===== src/rtl/accel_sched_pkg.sv =====
`default_nettype none
// ============================================================================
// Module      : accel_sched_pkg
// Description : Shared constants and types for the accelerator job scheduler:
//               register offsets, STATUS/IRQ/CTRL bit indices, AXI response
//               codes and the sequencing state enum.
// Revision    : 1.0 - initial release
// ============================================================================
package accel_sched_pkg;

    // Register word index, decoded from address bits [4:2]
    localparam logic [2:0] REG_JOB      = 3'd0;
    localparam logic [2:0] REG_STATUS   = 3'd1;
    localparam logic [2:0] REG_DONE_CNT = 3'd2;
    localparam logic [2:0] REG_CTRL     = 3'd3;
    localparam logic [2:0] REG_IRQ      = 3'd4;
    localparam logic [2:0] REG_IRQ_MASK = 3'd5;

    // STATUS bit positions; the FIFO count occupies [15:8]
    localparam int STATUS_BUSY_BIT  = 0;
    localparam int STATUS_FULL_BIT  = 1;
    localparam int STATUS_EMPTY_BIT = 2;
    localparam int STATUS_ERR_BIT   = 3;

    // CTRL bit positions
    localparam int CTRL_CLEAR_BIT = 0;
    localparam int CTRL_FLUSH_BIT = 1;

    // IRQ status/mask bit positions
    localparam int IRQ_DONE_BIT = 0;
    localparam int IRQ_ERR_BIT  = 1;

    // AXI response codes
    localparam logic [1:0] RESP_OKAY   = 2'b00;
    localparam logic [1:0] RESP_SLVERR = 2'b10;

    // Job sequencing states
    typedef enum logic [1:0] {
        S_IDLE   = 2'd0,
        S_LAUNCH = 2'd1,
        S_WAIT   = 2'd2,
        S_DONE   = 2'd3
    } sched_state_e;

    // FIFO occupancy squeezed into the 8-bit STATUS field (saturates at 255)
    function automatic logic [7:0] sat_count8(input logic [31:0] cnt);
        return (cnt > 32'd255) ? 8'hFF : cnt[7:0];
    endfunction

endpackage
`default_nettype wire


===== src/rtl/accel_job_scheduler_fifo.sv =====
`default_nettype none
// ============================================================================
// Module      : sched_fifo
// Description : Synchronous DEPTH x DW job FIFO with push, pop, flush and an
//               occupancy count. Output data is the head entry (show-ahead).
//               Push to a full FIFO and pop from an empty FIFO are ignored;
//               flush overrides push and pop in the same cycle.
// Revision    : 1.0 - initial release
// ============================================================================
module sched_fifo #(
    parameter int DEPTH = 8,
    parameter int DW    = 32
) (
    input  logic                     aclk,
    input  logic                     aresetn,
    input  logic                     push,
    input  logic [DW-1:0]            din,
    input  logic                     pop,
    input  logic                     flush,
    output logic [DW-1:0]            dout,
    output logic                     full,
    output logic                     empty,
    output logic [$clog2(DEPTH):0]   count
);

    localparam int AW = $clog2(DEPTH);

    logic [DW-1:0] mem_q [DEPTH];
    logic [AW-1:0] wr_ptr_q, wr_ptr_d;
    logic [AW-1:0] rd_ptr_q, rd_ptr_d;
    logic [AW:0]   count_q, count_d;
    logic          w_do_push;
    logic          w_do_pop;

    assign full  = (count_q == (AW+1)'(DEPTH));
    assign empty = (count_q == '0);
    assign count = count_q;
    assign dout  = mem_q[rd_ptr_q];

    // Pointer and occupancy update; flush discards everything queued
    always_comb begin
        w_do_push = push & ~full;
        w_do_pop  = pop & ~empty;
        wr_ptr_d  = wr_ptr_q;
        rd_ptr_d  = rd_ptr_q;
        count_d   = count_q;
        if (flush) begin
            wr_ptr_d = '0;
            rd_ptr_d = '0;
            count_d  = '0;
        end else begin
            if (w_do_push) wr_ptr_d = wr_ptr_q + AW'(1);
            if (w_do_pop)  rd_ptr_d = rd_ptr_q + AW'(1);
            count_d = count_q + {{AW{1'b0}}, w_do_push} - {{AW{1'b0}}, w_do_pop};
        end
    end

    // Pointer/count registers
    always_ff @(posedge aclk or negedge aresetn) begin
        if (!aresetn) begin
            wr_ptr_q <= '0;
            rd_ptr_q <= '0;
            count_q  <= '0;
        end else begin
            wr_ptr_q <= wr_ptr_d;
            rd_ptr_q <= rd_ptr_d;
            count_q  <= count_d;
        end
    end

    // Storage array; contents need no reset since count gates visibility
    always_ff @(posedge aclk) begin
        if (w_do_push && !flush) mem_q[wr_ptr_q] <= din;
    end

endmodule
`default_nettype wire


===== src/rtl/accel_job_scheduler.sv =====
`default_nettype none
// ============================================================================
// Module      : accel_job_scheduler
// Description : AXI-Lite slave that queues 32-bit job descriptors and
//               sequences the accelerator through a start pulse / Finish
//               rising-edge handshake, one job at a time, with a watchdog,
//               completion counter, sticky error flag and flush/clear control.
//               Optional macro SCHED_IRQ_EN adds the irq output and the
//               IRQ (0x10, W1C) / IRQ_MASK (0x14) registers.
// Revision    : 1.0 - initial release
// ============================================================================
module accel_job_scheduler
    import accel_sched_pkg::*;
#(
    parameter int DEPTH          = 8,
    parameter int TIMEOUT_CYCLES = 1000000,
    parameter int CNT_W          = 16
) (
    input  logic        aclk,
    input  logic        aresetn,
    input  logic        awvalid,
    output logic        awready,
    input  logic [31:0] awaddr,
    input  logic        wvalid,
    output logic        wready,
    input  logic [31:0] wdata,
    input  logic [3:0]  wstrb,
    output logic        bvalid,
    input  logic        bready,
    output logic [1:0]  bresp,
    input  logic        arvalid,
    output logic        arready,
    input  logic [31:0] araddr,
    output logic        rvalid,
    input  logic        rready,
    output logic [31:0] rdata,
    output logic [1:0]  rresp,
    output logic        start,
    output logic [31:0] job_arg,
    input  logic        Finish,
    output logic        busy
`ifdef SCHED_IRQ_EN
    ,
    output logic        irq
`endif
);

    localparam int TMO_W = (TIMEOUT_CYCLES > 1) ? $clog2(TIMEOUT_CYCLES) : 1;
    localparam logic [TMO_W-1:0] TMO_MAX = TMO_W'((TIMEOUT_CYCLES > 0) ? TIMEOUT_CYCLES - 1 : 0);

    sched_state_e     state_q, state_d;
    logic             awready_q, awready_d;
    logic             bvalid_q, bvalid_d;
    logic [1:0]       bresp_q, bresp_d;
    logic             arready_q, arready_d;
    logic             rvalid_q, rvalid_d;
    logic [31:0]      rdata_q, rdata_d;
    logic             start_q, start_d;
    logic [31:0]      job_arg_q, job_arg_d;
    logic             finish_q;
    logic [TMO_W-1:0] tmo_q, tmo_d;
    logic             done_ok_q, done_ok_d;
    logic             err_q, err_d;
    logic [CNT_W-1:0] done_cnt_q, done_cnt_d;

    logic                   w_wr_en, w_rd_en, w_push, w_pop;
    logic                   w_clear, w_flush, w_finish_rise;
    logic                   w_tmo_evt, w_done_evt;
    logic [2:0]             w_wr_sel, w_rd_sel;
    logic [31:0]            w_rd_data, w_status, w_fifo_dout;
    logic                   w_full, w_empty;
    logic [$clog2(DEPTH):0] w_count;
    logic                   w_unused;

    assign awready = awready_q;
    assign wready  = awready_q;
    assign bvalid  = bvalid_q;
    assign bresp   = bresp_q;
    assign arready = arready_q;
    assign rvalid  = rvalid_q;
    assign rdata   = rdata_q;
    assign rresp   = RESP_OKAY;
    assign start   = start_q;
    assign job_arg = job_arg_q;
    assign busy    = (state_q == S_LAUNCH) || (state_q == S_WAIT);

    assign w_wr_sel      = awaddr[4:2];
    assign w_rd_sel      = araddr[4:2];
    assign w_wr_en       = awready_q & awvalid & wvalid;
    assign w_rd_en       = arready_q & arvalid;
    assign w_push        = w_wr_en && (w_wr_sel == REG_JOB) && !w_full;
    assign w_clear       = w_wr_en && (w_wr_sel == REG_CTRL) && wdata[CTRL_CLEAR_BIT];
    assign w_flush       = w_wr_en && (w_wr_sel == REG_CTRL) && wdata[CTRL_FLUSH_BIT];
    assign w_finish_rise = Finish & ~finish_q;

    sched_fifo #(
        .DEPTH (DEPTH),
        .DW    (32)
    ) u_fifo (
        .aclk    (aclk),
        .aresetn (aresetn),
        .push    (w_push),
        .din     (wdata),
        .pop     (w_pop),
        .flush   (w_flush),
        .dout    (w_fifo_dout),
        .full    (w_full),
        .empty   (w_empty),
        .count   (w_count)
    );

    // AXI-Lite write/read channel handshakes; ready is a one-cycle pulse
    always_comb begin
        awready_d = awvalid & wvalid & ~bvalid_q & ~awready_q;
        bvalid_d  = bvalid_q;
        bresp_d   = bresp_q;
        if (w_wr_en) begin
            bvalid_d = 1'b1;
            bresp_d  = ((w_wr_sel == REG_JOB) && w_full) ? RESP_SLVERR : RESP_OKAY;
        end else if (bvalid_q && bready) begin
            bvalid_d = 1'b0;
        end

        arready_d = arvalid & ~rvalid_q & ~arready_q;
        rvalid_d  = rvalid_q;
        rdata_d   = rdata_q;
        if (w_rd_en) begin
            rvalid_d = 1'b1;
            rdata_d  = w_rd_data;
        end else if (rvalid_q && rready) begin
            rvalid_d = 1'b0;
        end
    end

    // Register read multiplexer
    always_comb begin
        w_status                   = '0;
        w_status[STATUS_BUSY_BIT]  = busy;
        w_status[STATUS_FULL_BIT]  = w_full;
        w_status[STATUS_EMPTY_BIT] = w_empty;
        w_status[STATUS_ERR_BIT]   = err_q;
        w_status[15:8]             = sat_count8(32'(w_count));
        w_rd_data                  = '0;
        case (w_rd_sel)
            REG_STATUS:   w_rd_data = w_status;
            REG_DONE_CNT: w_rd_data = 32'(done_cnt_q);
`ifdef SCHED_IRQ_EN
            REG_IRQ:      w_rd_data = {30'd0, irq_q};
            REG_IRQ_MASK: w_rd_data = {30'd0, irq_mask_q};
`endif
            default:      w_rd_data = '0;
        endcase
    end

    // Job sequencing: pop and launch, wait for Finish edge or watchdog
    always_comb begin
        state_d    = state_q;
        start_d    = 1'b0;
        job_arg_d  = job_arg_q;
        tmo_d      = '0;
        done_ok_d  = done_ok_q;
        w_pop      = 1'b0;
        w_tmo_evt  = 1'b0;
        w_done_evt = 1'b0;
        case (state_q)
            S_IDLE: begin
                if (!w_empty) begin
                    w_pop     = 1'b1;
                    job_arg_d = w_fifo_dout;
                    start_d   = 1'b1;
                    state_d   = S_LAUNCH;
                end
            end
            S_LAUNCH: begin
                state_d = S_WAIT;
            end
            S_WAIT: begin
                if (w_finish_rise) begin
                    done_ok_d = 1'b1;
                    state_d   = S_DONE;
                end else if ((TIMEOUT_CYCLES != 0) && (tmo_q == TMO_MAX)) begin
                    done_ok_d = 1'b0;
                    w_tmo_evt = 1'b1;
                    state_d   = S_DONE;
                end else begin
                    tmo_d = tmo_q + TMO_W'(1);
                end
            end
            S_DONE: begin
                w_done_evt = done_ok_q;
                state_d    = S_IDLE;
            end
            default: state_d = S_IDLE;
        endcase
    end

    // Sticky error and completion counter; a CTRL clear beats any update
    always_comb begin
        err_d      = err_q;
        done_cnt_d = done_cnt_q;
        if (w_clear) begin
            err_d      = 1'b0;
            done_cnt_d = '0;
        end else begin
            if (w_tmo_evt)  err_d      = 1'b1;
            if (w_done_evt) done_cnt_d = done_cnt_q + CNT_W'(1);
        end
    end

    // Main state registers
    always_ff @(posedge aclk or negedge aresetn) begin
        if (!aresetn) begin
            state_q    <= S_IDLE;
            awready_q  <= 1'b0;
            bvalid_q   <= 1'b0;
            bresp_q    <= RESP_OKAY;
            arready_q  <= 1'b0;
            rvalid_q   <= 1'b0;
            rdata_q    <= '0;
            start_q    <= 1'b0;
            job_arg_q  <= '0;
            finish_q   <= 1'b0;
            tmo_q      <= '0;
            done_ok_q  <= 1'b0;
            err_q      <= 1'b0;
            done_cnt_q <= '0;
        end else begin
            state_q    <= state_d;
            awready_q  <= awready_d;
            bvalid_q   <= bvalid_d;
            bresp_q    <= bresp_d;
            arready_q  <= arready_d;
            rvalid_q   <= rvalid_d;
            rdata_q    <= rdata_d;
            start_q    <= start_d;
            job_arg_q  <= job_arg_d;
            finish_q   <= Finish;
            tmo_q      <= tmo_d;
            done_ok_q  <= done_ok_d;
            err_q      <= err_d;
            done_cnt_q <= done_cnt_d;
        end
    end

`ifdef SCHED_IRQ_EN
    logic [1:0] irq_q, irq_d;
    logic [1:0] irq_mask_q, irq_mask_d;

    assign irq = |(irq_q & irq_mask_q);

    // Interrupt status (W1C, set wins over clear) and mask register
    always_comb begin
        irq_d      = irq_q;
        irq_mask_d = irq_mask_q;
        if (w_wr_en && (w_wr_sel == REG_IRQ))      irq_d      = irq_q & ~wdata[1:0];
        if (w_wr_en && (w_wr_sel == REG_IRQ_MASK)) irq_mask_d = wdata[1:0];
        if (w_done_evt) irq_d[IRQ_DONE_BIT] = 1'b1;
        if (w_tmo_evt)  irq_d[IRQ_ERR_BIT]  = 1'b1;
    end

    // Interrupt registers
    always_ff @(posedge aclk or negedge aresetn) begin
        if (!aresetn) begin
            irq_q      <= '0;
            irq_mask_q <= '0;
        end else begin
            irq_q      <= irq_d;
            irq_mask_q <= irq_mask_d;
        end
    end

    assign w_unused = ^{wstrb, awaddr[31:5], awaddr[1:0], araddr[31:5], araddr[1:0]};
`else
    assign w_unused = ^{wstrb, awaddr[31:5], awaddr[1:0], araddr[31:5], araddr[1:0],
                        REG_IRQ, REG_IRQ_MASK, IRQ_DONE_BIT, IRQ_ERR_BIT};
`endif

endmodule
`default_nettype wire


===== config.mk =====
export PLATFORM = ihp-sg13g2
export DESIGN_NAME = accel_job_scheduler
export DESIGN_NICKNAME = d
export VERILOG_FILES = /design/src/rtl/accel_sched_pkg.sv /design/src/rtl/accel_job_scheduler_fifo.sv /design/src/rtl/accel_job_scheduler.sv
export SDC_FILE = /design/constraint.sdc
export NUM_CORES = 1
export LEC_CHECK = 0
export BUFFER_PORTS_ARGS = -buffer_cell sg13g2_buf_4
export CELL_PAD_IN_SITES_DETAIL_PLACEMENT = 2
export CELL_PAD_IN_SITES_GLOBAL_PLACEMENT = 2
export CORE_MARGIN = 25
export CORE_UTILIZATION = 35
export CTS_BUF_LIST = sg13g2_buf_16
export DETAILED_ROUTE_END_ITERATION = 10
export GPL_TIMING_DRIVEN = 0
export PLACE_DENSITY_LB_ADDON = 0.1
export SETUP_SLACK_MARGIN = 0.5
export SKIP_CTS_REPAIR_TIMING = 1
export SLEW_MARGIN = 20
export SYNTH_ARGS = -nofsm -noshare
export SYNTH_HDL_FRONTEND = slang
export SYNTH_SLANG_ARGS = --single-unit
export TNS_END_PERCENT = 100

===== constraint.sdc =====
create_clock -name aclk -period 2 [get_ports aclk]
set_clock_uncertainty 0.1 [all_clocks]
set_input_delay 0.1 -clock aclk [delete_from_list [all_inputs] [get_ports aclk]]
set_output_delay 0.1 -clock aclk [all_outputs]
set_load 0.005 [all_outputs]

===== ihp-sg13g2_excerpts/config.mk =====
# Some lines of ihp-sg13g2/config.mk
# The design's config.mk overrides what is set with ?=.
export DONT_USE_CELLS += \
sg13g2_lgcp_1 \
sg13g2_sighold \
sg13g2_slgcp_1 \
sg13g2_dfrbp_2
export CORE_MARGIN ?= 17.5
export PLACE_DENSITY ?= 0.65
export MIN_ROUTING_LAYER    ?= Metal2
export MAX_ROUTING_LAYER    ?= Metal5

===== ihp-sg13g2_excerpts/tech.lef =====
# Some lines of ihp-sg13g2/lef/sg13g2_tech.lef
LAYER Metal2
  TYPE ROUTING ;
  DIRECTION VERTICAL ;
  PITCH 0.48 ;
  WIDTH 0.20 ;
END Metal2
LAYER Metal3
  TYPE ROUTING ;
  DIRECTION HORIZONTAL ;
  PITCH 0.42 ;
  WIDTH 0.20 ;
END Metal3
LAYER Metal4
  TYPE ROUTING ;
  DIRECTION VERTICAL ;
  PITCH 0.48 ;
  WIDTH 0.20 ;
END Metal4
LAYER Metal5
  TYPE ROUTING ;
  DIRECTION HORIZONTAL ;
  PITCH 0.42 ;
  WIDTH 0.20 ;
END Metal5
# Some lines of ihp-sg13g2/lef/sg13g2_stdcell.lef
SITE CoreSite
  CLASS CORE ;
  SIZE 0.48 BY 3.78 ;
END CoreSite

===== ihp-sg13g2_excerpts/setRC.tcl =====
# Some lines of ihp-sg13g2/setRC.tcl
# Resistance in kohm and capacitance in pF, per um of wire. Final timing uses extracted values instead.
set_layer_rc -layer Metal2 -resistance 2.53519E-03 -capacitance 1.69121E-04
set_layer_rc -layer Metal3 -resistance 1.54329E-03 -capacitance 1.82832E-04
set_layer_rc -layer Metal4 -resistance 6.31424E-04 -capacitance 1.66454E-04
set_layer_rc -layer Metal5 -resistance 6.84051E-04 -capacitance 8.57431E-05
set_wire_rc -signal -resistance 2.07259E-03 -capacitance 1.73072E-04
set_wire_rc -clock -resistance 2.48603E-03 -capacitance 1.44812E-04

===== ihp-sg13g2_excerpts/cells.lib =====
/* Excerpt of the cell library that the flow read, with its values unchanged. Cells: for some kinds
   of gate, the type with the most total area after synthesis of run 1. Some cells of the worst
   setup path after synthesis of run 1 are included. Delay tables are given for some arcs of that
   path. Other cells, attributes and tables are omitted. */
/* ihp-sg13g2/lib/sg13g2_stdcell_typ_1p20V_25C.lib */
library (sg13g2_stdcell_typ_1p20V_25C) {
  delay_model : table_lookup;
  capacitive_load_unit (1,pf);
  leakage_power_unit : "1pW";
  time_unit : "1ns";
  voltage_unit : "1V";
  nom_temperature : 25;
  nom_voltage : 1.2;
  operating_conditions (sg13g2_stdcell_typ_1p20V_25C) {
    process : 1;
    temperature : 25;
    voltage : 1.2;
  }
  lu_table_template (TIMING_DELAY_7x7ds1) {
    variable_1 : input_net_transition;
    variable_2 : total_output_net_capacitance;
  }
  cell (sg13g2_a21oi_1) {
    area : 9.072;
    cell_leakage_power : 114.477;
    pin (Y) {
      direction : "output";
      function : "!((A1*A2)+B1)";
      max_capacitance : 0.3;
    }
    pin (A1) {
      direction : "input";
      capacitance : 0.00301392;
      rise_capacitance : 0.00298592;
      fall_capacitance : 0.00304192;
    }
    pin (A2) {
      direction : "input";
      capacitance : 0.00304949;
      rise_capacitance : 0.00309582;
      fall_capacitance : 0.00300316;
    }
    pin (B1) {
      direction : "input";
      capacitance : 0.00287829;
      rise_capacitance : 0.0029488;
      fall_capacitance : 0.00280779;
    }
  }
  cell (sg13g2_buf_1) {
    area : 7.2576;
    cell_leakage_power : 110.317;
    pin (X) {
      direction : "output";
      function : "A";
      max_capacitance : 0.3;
    }
    pin (A) {
      direction : "input";
      capacitance : 0.00226339;
      rise_capacitance : 0.00229273;
      fall_capacitance : 0.00223405;
    }
  }
  cell (sg13g2_buf_8) {
    area : 23.5872;
    pin (X) {
      direction : "output";
      function : "A";
      max_capacitance : 2.4;
      timing () {
        related_pin : "A";
        timing_sense : positive_unate;
        timing_type : combinational;
        cell_rise (TIMING_DELAY_7x7ds1) {
          index_1 ("0.0186, 0.0966, 0.174, 0.3294, 0.6408, 1.263, 2.5074");
          index_2 ("0.001, 0.1872, 0.312, 0.5184, 0.864, 1.44, 2.4");
          values ( \
            "0.0558704, 0.128711, 0.172578, 0.244419, 0.365035, 0.565099, 0.898737", \
            "0.0936785, 0.167695, 0.211413, 0.283443, 0.403843, 0.604508, 0.938082", \
            "0.118276, 0.194256, 0.23788, 0.309986, 0.430223, 0.630608, 0.964049", \
            "0.153844, 0.234287, 0.277558, 0.348997, 0.468887, 0.668695, 1.00243", \
            "0.202884, 0.292883, 0.335451, 0.406911, 0.526009, 0.725633, 1.05896", \
            "0.269509, 0.377137, 0.419155, 0.489546, 0.608051, 0.806617, 1.13888", \
            "0.359444, 0.487487, 0.536873, 0.606497, 0.725066, 0.923544, 1.25452" \
          );
        }
      }
    }
    pin (A) {
      direction : "input";
      capacitance : 0.00856578;
      rise_capacitance : 0.00870885;
      fall_capacitance : 0.00842272;
    }
  }
  cell (sg13g2_dfrbpq_1) {
    area : 48.9888;
    cell_leakage_power : 510.516;
    pin (Q) {
      direction : "output";
      function : "IQ";
      max_capacitance : 0.3;
      timing () {
        related_pin : "CLK";
        timing_sense : non_unate;
        timing_type : rising_edge;
        cell_rise (TIMING_DELAY_7x7ds1) {
          index_1 ("0.0186, 0.0966, 0.174, 0.3294, 0.6408, 1.263, 2.5074");
          index_2 ("0.001, 0.0234, 0.039, 0.0648, 0.108, 0.18, 0.3");
          values ( \
            "0.156312, 0.221556, 0.264872, 0.336742, 0.456284, 0.655461, 0.98727", \
            "0.193883, 0.259702, 0.303134, 0.374646, 0.494267, 0.693571, 1.02603", \
            "0.219552, 0.28525, 0.328671, 0.400172, 0.519756, 0.718981, 1.05283", \
            "0.258003, 0.323679, 0.367198, 0.438686, 0.558207, 0.75734, 1.0894", \
            "0.313349, 0.378983, 0.422406, 0.494019, 0.613563, 0.812697, 1.14462", \
            "0.389671, 0.455303, 0.498808, 0.570266, 0.689911, 0.889149, 1.22102", \
            "0.492522, 0.55849, 0.601935, 0.673454, 0.793027, 0.992345, 1.32417" \
          );
        }
      }
    }
    pin (CLK) {
      direction : "input";
      capacitance : 0.00276968;
      rise_capacitance : 0.00296935;
      fall_capacitance : 0.00253673;
    }
    pin (D) {
      direction : "input";
      capacitance : 0.00141962;
      rise_capacitance : 0.00140953;
      fall_capacitance : 0.00142972;
    }
    pin (RESET_B) {
      direction : "input";
      capacitance : 0.00508666;
      rise_capacitance : 0.00509659;
      fall_capacitance : 0.00507838;
    }
    ff (IQ,IQN) {
      clear : "RESET_B'";
      clocked_on : "CLK";
      next_state : "D";
    }
  }
  cell (sg13g2_mux2_1) {
    area : 18.144;
    cell_leakage_power : 246.339;
    pin (X) {
      direction : "output";
      function : "(!S*A0)+(S*A1)";
      max_capacitance : 0.3;
    }
    pin (A0) {
      direction : "input";
      capacitance : 0.00278055;
      rise_capacitance : 0.00282301;
      fall_capacitance : 0.00273808;
    }
    pin (A1) {
      direction : "input";
      capacitance : 0.00288461;
      rise_capacitance : 0.0029269;
      fall_capacitance : 0.00284232;
    }
    pin (S) {
      direction : "input";
      capacitance : 0.00505031;
      rise_capacitance : 0.00509659;
      fall_capacitance : 0.00500403;
    }
  }
}

After elaboration in Yosys (flattened, before gate mapping)
Memories as Yosys holds them, arrays and structs flattened. A register that Yosys moved wholly into a read port is not among the register bits.
Index checks and enable logic that the tools add are counted.
{ "totals": {"ff_bits": 90, "mem_bits_rw": 256, "input_bits": 108, "out_inout_bits": 75, "n_memories": 1} }
{ "memory_table": {"columns": ["name", "depth", "word_bits", "read_ports", "rd_ports_with_merged_regs", "wr", "line_no", "text"], "rows": [
  ["u_fifo.mem_q", 8, 32, 1, 1, 1, "accel_job_scheduler_fifo.sv:28", "logic [DW-1:0] mem_q [DEPTH];"]
]} }
{ "op_classes": {"n_addsub": 6, "n_eq_ne": 10, "muxes": 32, "bitwise": 18, "n_reduce_logical": 26} }
{ "ops": {"columns": ["cell", "count"], "rows": [
  ["$mux W20", 3],
  ["$mux W16", 2],
  ["$pmux W16 S2", 1],
  ["$add A20 B1 Y20 const B", 1],
  ["$eq A20 B20 Y1 const B", 1],
  ["$add A16 B1 Y16 const B", 1],
  ["$mux W1", 16],
  ["$reduce_bool A2 Y1", 7],
  ["$mux W3", 4],
  ["$and A1 B1 Y1", 11],
  ["$logic_and A1 B1 Y1", 9],
  ["$mux W2", 4],
  ["$pmux W2 S4", 1],
  ["$not A1 Y1", 7],
  ["$add A3 B1 Y3 const B", 2],
  ["$eq A3 B2 Y1 const B", 2],
  ["$reduce_and A2 Y1", 3],
  ["$add A4 B1 Y4", 1],
  ["$eq A2 B2 Y1 const B", 2],
  ["$eq A4 B4 Y1 const B", 1],
  ["$logic_not A4 Y1", 1],
  ["$mux W4", 1],
  ["$sub A4 B1 Y4", 1],
  ["$eq A3 B1 Y1 const B", 1],
  ["other kinds (7)", 9]
]} }

Depth between registers and ports, before layout
Gate-level depths: netlist of run 1.
{ "depth": {"depth_word": 8, "ltp_mapped": 9, "mapped_depth_nobuf": 5} }

By module
From an unflattened synthesis of run 1, not the netlist that was laid out.
{ "hier_totals": {"hier_cells": 1168, "hier_area_um2": 30318.2} }
{ "by_module_without_submodules": {"columns": ["module", "instances", "cells_each", "area_each_um2", "seq_area_each_um2"], "rows": [
  ["sched_fifo", 1, 776, 22469.5, 13031.0],
  ["accel_job_scheduler", 1, 392, 7848.8, 4653.9]
]} }

Worst setup path after synthesis of run 1
No wires, ideal clock.
{ "synth_path": {"kind": "reg2reg", "startpoint": "register awready_q (netlist: awready)", "endpoint": "memory u_fifo.mem_q[0][0]", "arrival_time_ns": 1.260, "t_required_ns": 1.778, "slack_ns": 0.518, "stages_incl_launch_ff": 8, "path_buffers": 2, "cell_sequence": "dfrbpq_1 nand2b_2 nor4_2 nand2b_2 buf_4 nor4_2 buf_8 mux2_1"} }
{ "synth_via": {"elab_chain_len": 8, "elab_cells_between_ends": 11, "cone_classes": "2 x mux; 3 x bitwise; 6 x reduce/logical"} }
{ "synth_lines": {"columns": ["element", "line_no", "text"], "rows": [
  ["from (decl)", "accel_job_scheduler.sv:52", "logic awready_q, awready_d;"],
  ["from (signal assigned)", "accel_job_scheduler.sv:229", "awready_q <= awready_d;"],
  ["$and A1 B1 Y1 (*) (2 in series)", "accel_job_scheduler.sv:89", "assign w_wr_en = awready_q & awvalid & wvalid;"],
  ["$logic_and A1 B1 Y1, on equally long branches (2 in series)", "accel_job_scheduler.sv:91, accel_job_scheduler.sv:93", null],
  ["$and A1 B1 Y1 or $logic_not A1 Y1 (tied branches)", "accel_job_scheduler_fifo.sv:42, accel_job_scheduler_fifo.sv:73", null],
  ["$logic_and A1 B1 Y1 (*)", "accel_job_scheduler_fifo.sv:73", "if (w_do_push && !flush) mem_q[wr_ptr_q] <= din;"],
  ["$mux W1 (*)", "accel_job_scheduler_fifo.sv:73", null],
  ["$mux W1 (not written as such) (*)", "accel_job_scheduler_fifo.sv:73", null],
  ["to (decl)", "accel_job_scheduler_fifo.sv:28", null]
]} }
Mark *: on every way between the ends. The rest lies on a longest branch, timed or not.

Worst setup path in the final report of run 1
{ "layout_path": {"startpoint": "register awready_q (netlist: awready)", "endpoint": "register u_fifo.wr_ptr_q[0]"} }
{ "layout_via": {"elab_chain_len": 6, "elab_cells_between_ends": 9, "cone_classes": "1 x mux; 3 x bitwise; 5 x reduce/logical"} }
{ "layout_lines": {"columns": ["element", "line_no", "text"], "rows": [
  ["$and A1 B1 Y1 (*) (2 in series)", "accel_job_scheduler.sv:89", null],
  ["$logic_and A1 B1 Y1 (2 in series)", "accel_job_scheduler.sv:91", "assign w_push = w_wr_en && (w_wr_sel == REG_JOB) && !w_full;"],
  ["$and A1 B1 Y1", "accel_job_scheduler_fifo.sv:42", "w_do_push = push & ~full;"],
  ["$reduce_bool A2 Y1 (no line)", null, null],
  ["to (signal assigned)", "accel_job_scheduler_fifo.sv:65", "wr_ptr_q <= wr_ptr_d;"],
  ["to (decl)", "accel_job_scheduler_fifo.sv:29", "logic [AW-1:0] wr_ptr_q, wr_ptr_d;"]
]} }
Marks and branches as above.
A chain may end at the register's enable or synchronous reset.

Cells and area after synthesis of run 1, for the excerpt's cell types
{ "synth_cell_usage": {"columns": ["cell_type", "count", "total_area_um2"], "rows": [
  ["dfrbpq_1", 361, 17685.0],
  ["mux2_1", 257, 4663.0],
  ["buf_1", 101, 733.0],
  ["a21oi_1", 69, 626.0],
  ["buf_8", 9, 212.3],
  ["other types (29)", 428, 5903.7],
  ["total", 1225, 29823.0]
]} }

Cell delays on the worst setup path before layout of run 1
No wires, ideal clock.
{ "synth_path_start": {"kind": "reg2reg", "launch_clk_at_ns": 0.0000} }
{ "synth_arcs": {"columns": ["cell_type", "arc", "edges", "input_transition_ns", "load_cap_pF", "cell_delay_ns", "out_arrival_ns"], "rows": [
  ["dfrbpq_1", "CLK to Q", "rise to rise", 0.0000, 0.0191, 0.1999, 0.1999],
  ["nand2b_2", "B to Y", "rise to fall", 0.0865, 0.0162, 0.0855, 0.2854],
  ["nor4_2", "D to Y", "fall to rise", 0.0704, 0.0179, 0.1814, 0.4667],
  ["nand2b_2", "B to Y", "rise to fall", 0.2121, 0.0036, 0.0728, 0.5395],
  ["buf_4", "A to X", "fall to fall", 0.0542, 0.0332, 0.1020, 0.6415],
  ["nor4_2", "D to Y", "fall to rise", 0.0407, 0.0363, 0.2836, 0.9251],
  ["buf_8", "A to X", "rise to rise", 0.3619, 0.0510, 0.1808, 1.1059],
  ["mux2_1", "S to X", "rise to fall", 0.0523, 0.0014, 0.1543, 1.2602]
]} }
{ "synth_path_end": {"arrival_time_ns": 1.2602, "t_required_ns": 1.7778, "slack_ns": 0.5176} }

==> impl_metrics.toml, run 1 <==
[timing]
tightest_slew_ns = 0.5798
period_needed_ns = 1.681
slew_headroom_pct = 76.88
hold_viol_final = 0
fin_crit_sh_pct = 84.05
setup_viol = 0
drv_fanout = 0
report.final.slew_viol_count = 0
rsz0062_at_grt = "true"
fmaxAchievable_mhz = 594.9

[final_layout]
multi_input_area_sq_mm = 0.01082
final_util_pct = 46.99
final_area_sq_mm = 0.03933
final_common_cell = "dfrbpq_1"
regArea_sq_mm = 0.01769
area_growth_pct = 31.89
diodes = 0
final_cell_mix = "358 x dfrbpq_1, 257 x mux2_1, 256 x tiehi"
nets = 1914
n_fill_cell = 4895
drive_gt1_share_pct = 16.15

[job]
max_cap_viol_count = 0

[yosys]
synth_cells = 1225
netlist_area_sq_mm = 0.02982
yosysUniqueCellTypes = 34
ys_seq_area_share_pct = 59.30
ys_ff_latch = 361
ys.warnings.count = 1
syn_area_per_cell_sq_um = 24.35

[floorplan]
start_util_pct = 35.63
nWellTaps = 0
fp.dieArea_sq_mm = 0.1169
die_h_um = 341.9
core_sq_mm = 0.08370
die_x_um = 341.9
num_rows = 76
pin_count = 183

[hold_path]
hold_path_class = "primary input to flop"

[route]
postRouteAntennaNets = 0
num_vias = 10550
drcViolationCount = 0
vias_per_cell = 5.836
wl_mm = 68.24
drtIter0Drc = 371
routedWlPerCell_um = 37.74
first_pass_iters = 4

[placed_design]
gp_congestion = 0.4943
dp_hpwl_mm = 49.84
portBuffers = 69
placed_cell_area_sq_mm = 0.03339

[cts]
clock-sinks = 361
htree_levels = 3
cts_root_buffer = "buf_16"
clk_latency_ns = 0.28
numCtsBuffers = 55
tritoncts = "done"
cts.reportedPaths.clkPinSlew_ns = 0.02
clk_path_buf_depth = 3

[power]
power_per_cell_area_mw_per_mm2 = 576.6
peakVddDrop_uv = 10240
power.leakage_nw = 3064

[worst_setup_path]
crit_path_end_kind = "flop"
critical_path.cell_chain = "nand2b_2 -> or4_1 -> buf_8 -> nor2_2 -> buf_1 -> buf_1 -> buf_1 -> buf_1 -> buf_1 -> buf_1 -> buf_1 -> buf_1 -> buf_2 -> xnor2_1 -> nor2_1"
crit_type = "flop to flop"
cp_slowest_cell = "or4_1"
critPathTopFamily = "buffers and inverters"
cpPeakStageDelay_ns = 0.20
cp_num_buf_inv = 10
cp.arrival_ns = 1.74
crit_path_frequent_cell = "buf_1"
critPathLaunchType = "flop"
required_ns = 2.06
critPathMaxFanout = 4

[global_route]
grt_overflow = 0
grt_pass1_vias = 11600
grt_max_degree = 9
track_usage_pct = 7.333
antenna_found_initial = 0
grt_pass1_wl_mm = 96.19

[status]
status = "complete, no violations"
layout make-up:
cell class | instances | area share (%)
multi-input cells | 703 | 27.52
inverters | 19 | 0.2629
repair buffers | 251 | 10.71
plain buffers | 140 | 4.751
flip-flops and latches | 361 | 44.98
tie cells | 275 | 5.074
clock buffers | 58 | 6.689
clock inverters | 1 | 0.01384
routing by layer:
layer | up-vias | GRT usage, % | wire length, um
Metal5 | - | 0 | 0
Metal4 | 0 | 0 | 458
Metal3 | 56 | 11.77 | 29260
Metal2 | 4929 | 18.18 | 38520
Metal1 | 5567 | - | -
metrics by stage:
step | setup WS (ns) | cells | total power [mW] | setup TNS, ns | hold WS, ns
after global placement | -0.06003 | 1567 | 15.54 | -0.5079 | 0.09565
after CTS | -0.4071 | 1706 | 22.32 | -44.75 | -0.2411
after floorplan | 0.5177 | 1498 | 13.94 | 0 | 0.03223
final | 0.3190 | 1808 | 22.68 | 0 | 0.02053
after detailed placement | -0.3814 | 1647 | 15.85 | -40.68 | 0.09630
after global routing | 0.2447 | 1808 | 23.53 | 0 | 0.0004637
path summary, 6_finish.rpt:
check	start	to	slack, ns	depth (start not counted)
max in group asynchronous	aresetn	done_cnt_q[11]$_DFFE_PN0P_	0.70	5
min in group asynchronous	aresetn	job_arg[24]$_DFFE_PN0P_	0.11	2
worst max register to register	awready$_DFF_PN0_	u_fifo.wr_ptr_q[0]$_DFFE_PN0P_	0.32	15
worst min-delay path	wdata[20]	u_fifo.mem_q[2][20]$_DFFE_PP_	0.02	2
worst min register to register	arready$_DFF_PN0_	arready$_DFF_PN0_	0.17	1
worst max-delay path	awready$_DFF_PN0_	u_fifo.wr_ptr_q[0]$_DFFE_PN0P_	0.32	15
synthesized netlist by cell type (all sizes together):
| library cell | instances | share of area [%] |
|---|---|---|
| and3 | 2 | 0.085 |
| xor2 | 22 | 1.1 |
| nand2 | 43 | 1.1 |
| o21ai | 25 | 0.76 |
| or4 | 1 | 0.049 |
| nand3 | 20 | 0.61 |
| a221oi | 1 | 0.049 |
| a21oi | 69 | 2.1 |
| nor4 | 14 | 0.73 |
| a22oi | 9 | 0.33 |
| nor2 | 82 | 2.0 |
| xnor2 | 20 | 0.97 |
| or2 | 1 | 0.030 |
| dfrbpq | 361 | 59 |
| mux4 | 64 | 8.2 |
| and2 | 2 | 0.061 |
| or3 | 1 | 0.043 |
| nor3 | 13 | 0.44 |
| nand4 | 12 | 0.44 |
| nand2b | 7 | 0.25 |
| buf | 140 | 4.2 |
| nor2b | 34 | 1.0 |
| and4 | 4 | 0.19 |
| inv | 19 | 0.35 |
| mux2 | 257 | 16 |
| tiehi | 1 | 0.024 |
| tielo | 1 | 0.024 |
power breakdown:
part | switching, mW | internal [mW]
clock | 2.22 | 4.22
sequential | 0.334 | 10.8
combinational | 2.20 | 2.87
total | 4.76 | 17.9
logic make-up after synthesis:
family	share of synthesized area [%]
AO/OA/AOI/OAI	3.235
buffers and inverters	4.539
AND/OR/NAND/NOR	7.021
multiplexers	23.81
other	0.04867
XOR/XNOR	2.044
flip-flops	59.30
state kept, by name (all words and copies together) (netlist names), 2 cells and up:
signal           count
job_arg             32
done_cnt_q          16
tmo_q               20
u_fifo.wr_ptr_q      3
u_fifo.mem_q       256
rdata               16
state_q              2
u_fifo.rd_ptr_q      3
u_fifo.count         4
(Power assumes the default switching activity.)
==> inputs of run 2 (changes only) <==
==> constraint.sdc (replaced) <==
create_clock -name aclk -period 1.5 [get_ports aclk]
set_clock_uncertainty 0.1 [all_clocks]
set_input_delay 0.075 -clock aclk [delete_from_list [all_inputs] [get_ports aclk]]
set_output_delay 0.075 -clock aclk [all_outputs]
set_load 0.005 [all_outputs]
==> run 2 against run 1 <==
Compared with the run above:
- the run now ends with setup timing unresolved
- first-iteration DRC count shrank 3.5%
- worst hold slack better by 0.018 ns
- total power up 44%
- maximum frequency increased by 7.8%
- largest cell class unchanged
==> impl_metrics.toml, run 2 (same netlist as run 1, synthesis figures left out) <==
[power]
seqPwrFrac_pct = 45.9
swShare_pct = 21.23
power_per_cell_area_mw_per_mm2 = 768.4
netSwitchingPower_mw = 6.911
power_frac_clock_pct = 26.5
p_int_mw = 25.63
peakVddDrop_uv = 9257
combPwrFrac_pct = 27.7
power.leakage_nw = 2951

[final_layout]
final_common_cell = "dfrbpq_1"
nets = 1959
top_register = "u_fifo.mem_q"
drive_gt1_share_pct = 23.69
multi_input_area_sq_mm = 0.01119
diodes = 0
area_growth_pct = 42.03
final_area_sq_mm = 0.04236
largest_register_ffs = 256
n_fill_cell = 4701
regArea_sq_mm = 0.01771
final_cell_mix = "346 x dfrbpq_1, 257 x mux2_1, 256 x tiehi"

[cts]
cts_root_buffer = "buf_16"
htree_levels = 3
clock-sinks = 361
numCtsBuffers = 55
clk_path_buf_depth = 3
tritoncts = "done"
clk_latency_ns = 0.29
cts.reportedPaths.clkPinSlew_ns = 0.03

[timing]
report.final.slew_viol_count = 0
rsz0062_at_grt = "true"
fin_crit_sh_pct = 104.0
fmaxAchievable_mhz = 641.2
setup_slack_ns = -0.05947
setup_viol = 207
tightest_slew_ns = 0.5275
whs_ns = 0.03900
fin_tns_setup_ns = -6.919
period_needed_ns = 1.559
hold_viol_final = 0
slew_headroom_pct = 78.96
drv_fanout = 0

[floorplan]
die_h_um = 341.9
nWellTaps = 0
core_sq_mm = 0.08370
num_rows = 76
die_x_um = 341.9
pin_count = 183
start_util_pct = 35.63
fp.dieArea_sq_mm = 0.1169

[worst_setup_path]
timing.critical_path.to = "u_fifo.mem_q[2][28]$_DFFE_PP_"
r2r-start = "awready$_DFF_PN0_"
ff2ff_setup_slack_ns = -0.06
startpoint = "awready$_DFF_PN0_"
crit_type = "flop to flop"
crit_path_end_kind = "flop"
critPathMaxFanout = 8
r2r_end = "u_fifo.mem_q[2][28]$_DFFE_PP_"
critPathLaunchType = "flop"
rr_worst_depth = 10
required_ns = 1.56
cp.arrival_ns = 1.62

[global_route]
grt_max_degree = 9
grt.busiest_layer = "Metal2"
grt_overflow = 0
antenna_found_initial = 0
track_usage_pct = 7.474
gr-usage-metal4_pct = 0
use_metal3_pct = 12.46
grt_pass1_wl_mm = 98.21
metal2_usage_pct = 17.94
grt_pass1_vias = 11740

[route]
wl_mm = 72.15
num_vias = 10860
first_pass_iters = 4
routedWlPerCell_um = 38.94
drtIter0Drc = 358
postRouteAntennaNets = 0
drcViolationCount = 0
vias_per_cell = 5.861

[placed_design]
portBuffers = 69
gp_congestion = 0.5078
placed_cell_area_sq_mm = 0.03443
dp_hpwl_mm = 50.51

[hold_path]
hold_start = "araddr[2]"
hold_path_class = "primary input to flop"

[status]
violations = "setup timing"
status = "complete, but fails checks"

[job]
max_cap_viol_count = 0
-- run 2: worst min-delay path by stage --
stage / endpoint / slack [ns] / depth (start not counted)
after floorplan: finish_q$_DFF_PN0_ / 0.007 / 0
after CTS: finish_q$_DFF_PN0_ / -0.27 / 1
final: rdata[2]$_DFFE_PN0P_ / 0.04 / 4
after global routing: done_cnt_q[15]$_DFFE_PN0P_ / 0.02 / 5
after global placement: finish_q$_DFF_PN0_ / 0.07 / 1
after detailed placement: finish_q$_DFF_PN0_ / 0.07 / 1
-- run 2: critical path, cell delays in order, from the launching register on --
cell	delay, ns
dfrbpq_2	0.19
nand2b_2	0.07
nor4_2	0.15
buf_2	0.13
nand2b_2	0.06
buf_8	0.09
nor4_2	0.17
buf_8	0.15
buf_16	0.09
buf_16	0.08
mux2_1	0.16
-- run 2: power groups by stage --
stage                     Combinational (mW)  Clock, mW  Sequential, mW
final                                   9.00       8.62            14.9
after global routing                    9.63       9.08            15.0
after CTS                               7.17       8.70            14.9
after detailed placement                7.13          0            15.0
after global placement                  6.65          0            15.0
after floorplan                         4.63          0            14.9
-- run 2: cell type report --
cell class,instances,area share (%)
clock buffer,58,6.211
buffer,140,6.596
clock inverter,1,0.01285
sequential,361,41.81
multi-input combinational,703,26.42
inverter,19,0.2484
tie,275,4.712
timing repair buffer,296,13.99
-- run 2: metal layers --
| metal | share of wire (%) | vias up | wire [um] |
|---|---|---|---|
| Metal5 | 0 | - | 0 |
| Metal1 | - | 5660 | - |
| Metal3 | 44 | 39 | 31930 |
| Metal4 | 0.39 | 0 | 278 |
| Metal2 | 55 | 5161 | 39950 |
-- run 2: per-stage QoR --
stage	total power [mW]	instances	setup slack (ns)	utilization [%]
floorplan	19.49	1498	0.04456	-
global placement	21.65	1567	-0.3688	40.44
detailed placement	22.14	1647	-0.7751	41.13
CTS	30.78	1706	-0.7996	44.28
global route	33.73	1853	-0.1417	50.61
finish	32.55	1853	-0.05947	50.61
==> inputs of run 3 (changes only) <==
--- a/config.mk
+++ b/config.mk
@@ -5,6 +5,7 @@
 export SDC_FILE = /design/constraint.sdc
 export NUM_CORES = 1
 export LEC_CHECK = 0
+export ABC_AREA = 1
 export BUFFER_PORTS_ARGS = -buffer_cell sg13g2_buf_4
 export CELL_PAD_IN_SITES_DETAIL_PLACEMENT = 2
 export CELL_PAD_IN_SITES_GLOBAL_PLACEMENT = 2
==> constraint.sdc (replaced) <==
create_clock -name aclk -period 1.5 [get_ports aclk]
set_clock_uncertainty 0.1 [all_clocks]
set_input_delay 0.225 -clock aclk [delete_from_list [all_inputs] [get_ports aclk]]
set_output_delay 0.225 -clock aclk [all_outputs]
set_load 0.005 [all_outputs]
==> run 3 against run 2 <==
Compared with the run above:
- the flow still finishes with violations (setup timing)
- synthesized area increased by 0.72%
- flip-flop and latch count unchanged
- maximum frequency down 26%
- total power rose by 2.9%
- clock power grew 2%
- critical path depth up 8
- sequential share of layout area shrank 2.3 points
- critical path type unchanged
- via count is 46% higher
==> impl_metrics.toml, run 3 <==
[timing]
tightest_slew_ns = 0.4449
hold_viol_final = 0
rsz0062_at_grt = "true"
setup_viol = 285
whs_ns = 0.08491
fin_crit_sh_pct = 141.1
slew_headroom_pct = 82.26
fmaxAchievable_mhz = 472.6
setup_slack_ns = -0.6158
period_needed_ns = 2.116
report.final.slew_viol_count = 0
drv_fanout = 0

[floorplan]
core_sq_mm = 0.08508
start_util_pct = 35.31
die_x_um = 343.0
fp.dieArea_sq_mm = 0.1176
pin_count = 183
nWellTaps = 0
num_rows = 77
die_h_um = 343.0

[yosys]
synth_ff_type = "dfrbpq_1"
ys_ff_latch = 361
yosysUniqueCellTypes = 32
yosysTopAreaCell = "dfrbpq_1"
ys_top_cells_by_count = "361 x dfrbpq_1, 357 x o21ai_1, 309 x nand2_1"
syn_area_per_cell_sq_um = 16.19
ys_seq_area_share_pct = 58.88
synthTopCellsByArea = "dfrbpq_1 59%, o21ai_1 11%, nand2_1 7.5%"
yosys.area.top_type_share_pct = 58.88
ys.warnings.count = 1
netlist_area_sq_mm = 0.03004
yosysMostFrequentCell = "dfrbpq_1"
synth_cells = 1855

[final_layout]
final_cell_mix = "357 x o21ai_1, 354 x dfrbpq_1, 256 x tiehi"
final_util_pct = 52.61
nets = 2702
final_common_cell = "o21ai_1"
diodes = 0
final_area_sq_mm = 0.04476
drive_gt1_share_pct = 20.80
area_growth_pct = 49.00
largest_register_ffs = 256
top_register = "u_fifo.mem_q"

[global_route]
track_usage_pct = 10.91
grt_pass1_wl_mm = 139.0
antenna_found_initial = 0
grt_max_degree = 9
metal2_usage_pct = 26.30
grt.busiest_layer = "Metal2"
use_metal3_pct = 18.08
grt_overflow = 0
gr-usage-metal4_pct = 0.02526
grt_pass1_vias = 15630

[route]
vias_per_cell = 6.108
wl_mm = 110.4
drcViolationCount = 0
drtIter0Drc = 971
postRouteAntennaNets = 0
num_vias = 15860
routedWlPerCell_um = 42.53
first_pass_iters = 4

[placed_design]
placed_cell_area_sq_mm = 0.03624
pre_cts_slack_ns = -1.253
gp_congestion = 0.4865
dp_hpwl_mm = 76.77
portBuffers = 101

[worst_setup_path]
startpoint = "awready$_DFF_PN0_"
cp.arrival_ns = 2.17
required_ns = 1.55
crit_path_frequent_cell = "buf_1"
crit_path_end_kind = "flop"
cp_slowest_cell = "dfrbpq_2"
critPathTopFamily = "buffers and inverters"
cpPeakStageDelay_ns = 0.19
critical_path.cell_chain = "nand3_1 -> nor4_2 -> nand2_2 -> buf_8 -> nor2_2 -> inv_2 -> nor2_2 -> buf_1 -> buf_1 -> buf_1 -> buf_1 -> buf_1 -> buf_1 -> buf_1 -> buf_1 -> buf_1 -> inv_1 -> a21oi_1"
cp_num_buf_inv = 12
r2r-start = "awready$_DFF_PN0_"
crit_type = "flop to flop"
critPathLaunchType = "flop"
critPathMaxFanout = 3

[power]
power.leakage_nw = 2864
peakVddDrop_uv = 31710
power_per_cell_area_mw_per_mm2 = 748.6
fin_total_pwr_mw = 33.51

[status]
status = "complete, but fails checks"
violations = "setup timing"

[hold_path]
hold_path_class = "primary input to flop"
hold_start = "wvalid"

[cts]
cts.reportedPaths.clkPinSlew_ns = 0.03
cts_root_buffer = "buf_16"
clock-sinks = 361
clk_latency_ns = 0.29
htree_levels = 3
numCtsBuffers = 55
clk_path_buf_depth = 3
tritoncts = "done"

[job]
max_cap_viol_count = 0
[run 3: final timing paths]
path / to / cells after the start / slack (ns)
setup / recovery: u_fifo.wr_ptr_q[1]$_DFFE_PN0P_ / 18 / -0.62
hold / removal: bvalid$_DFFE_PN0P_ / 3 / 0.08
setup reg to reg: u_fifo.wr_ptr_q[1]$_DFFE_PN0P_ / 18 / -0.62
hold reg to reg: awready$_DFF_PN0_ / 1 / 0.17
max in group asynchronous: tmo_q[0]$_DFF_PN0_ / 5 / 0.15
min in group asynchronous: job_arg[5]$_DFFE_PN0P_ / 2 / 0.36
[run 3: power breakdown]
group,switching [mW],internal (mW)
sequential,0.466,14.5
clock,3.14,5.63
combinational,5.62,4.18
total,9.22,24.3
[run 3: worst min-delay path, stage by stage]
cell	delay (ns)
buf_4	0.06
nand3_1	0.09
o21ai_1	0.06
[run 3: logic make-up after synthesis]
family	Yosys count	share of synthesized area (%)
buf+inv	326	6.868
mux	9	0.5436
compound gates	503	15.95
flops	361	58.88
xor+xnor	5	0.2416
other cells	2	0.04832
simple gates	649	17.47
[run 3: cell type report]
type	count	area, sq um
clock inverters	1	5.443
flip-flops and latches	361	17700
tie cells	275	1996
inverters	188	1078
multi-input cells	1166	10680
repair buffers	409	7414
clock buffers	58	2631
fillers	5057	40320
plain buffers	138	3260
[run 3: layer usage]
metal / part of all wire, % / routed length, um
Metal5: 0.00091 / 1
Metal4: 4.1 / 4509
Metal3: 43 / 47590
Metal2: 53 / 58310
[run 3: stage by stage]
| stage | instances | setup TNS, ns |
|---|---|---|
| floorplan | 2128 | -0.4745 |
| global placement | 2229 | -61.63 |
| detailed placement | 2361 | -236.61 |
| CTS | 2420 | -225.94 |
| global route | 2596 | -113.61 |
| finish | 2596 | -75.51 |
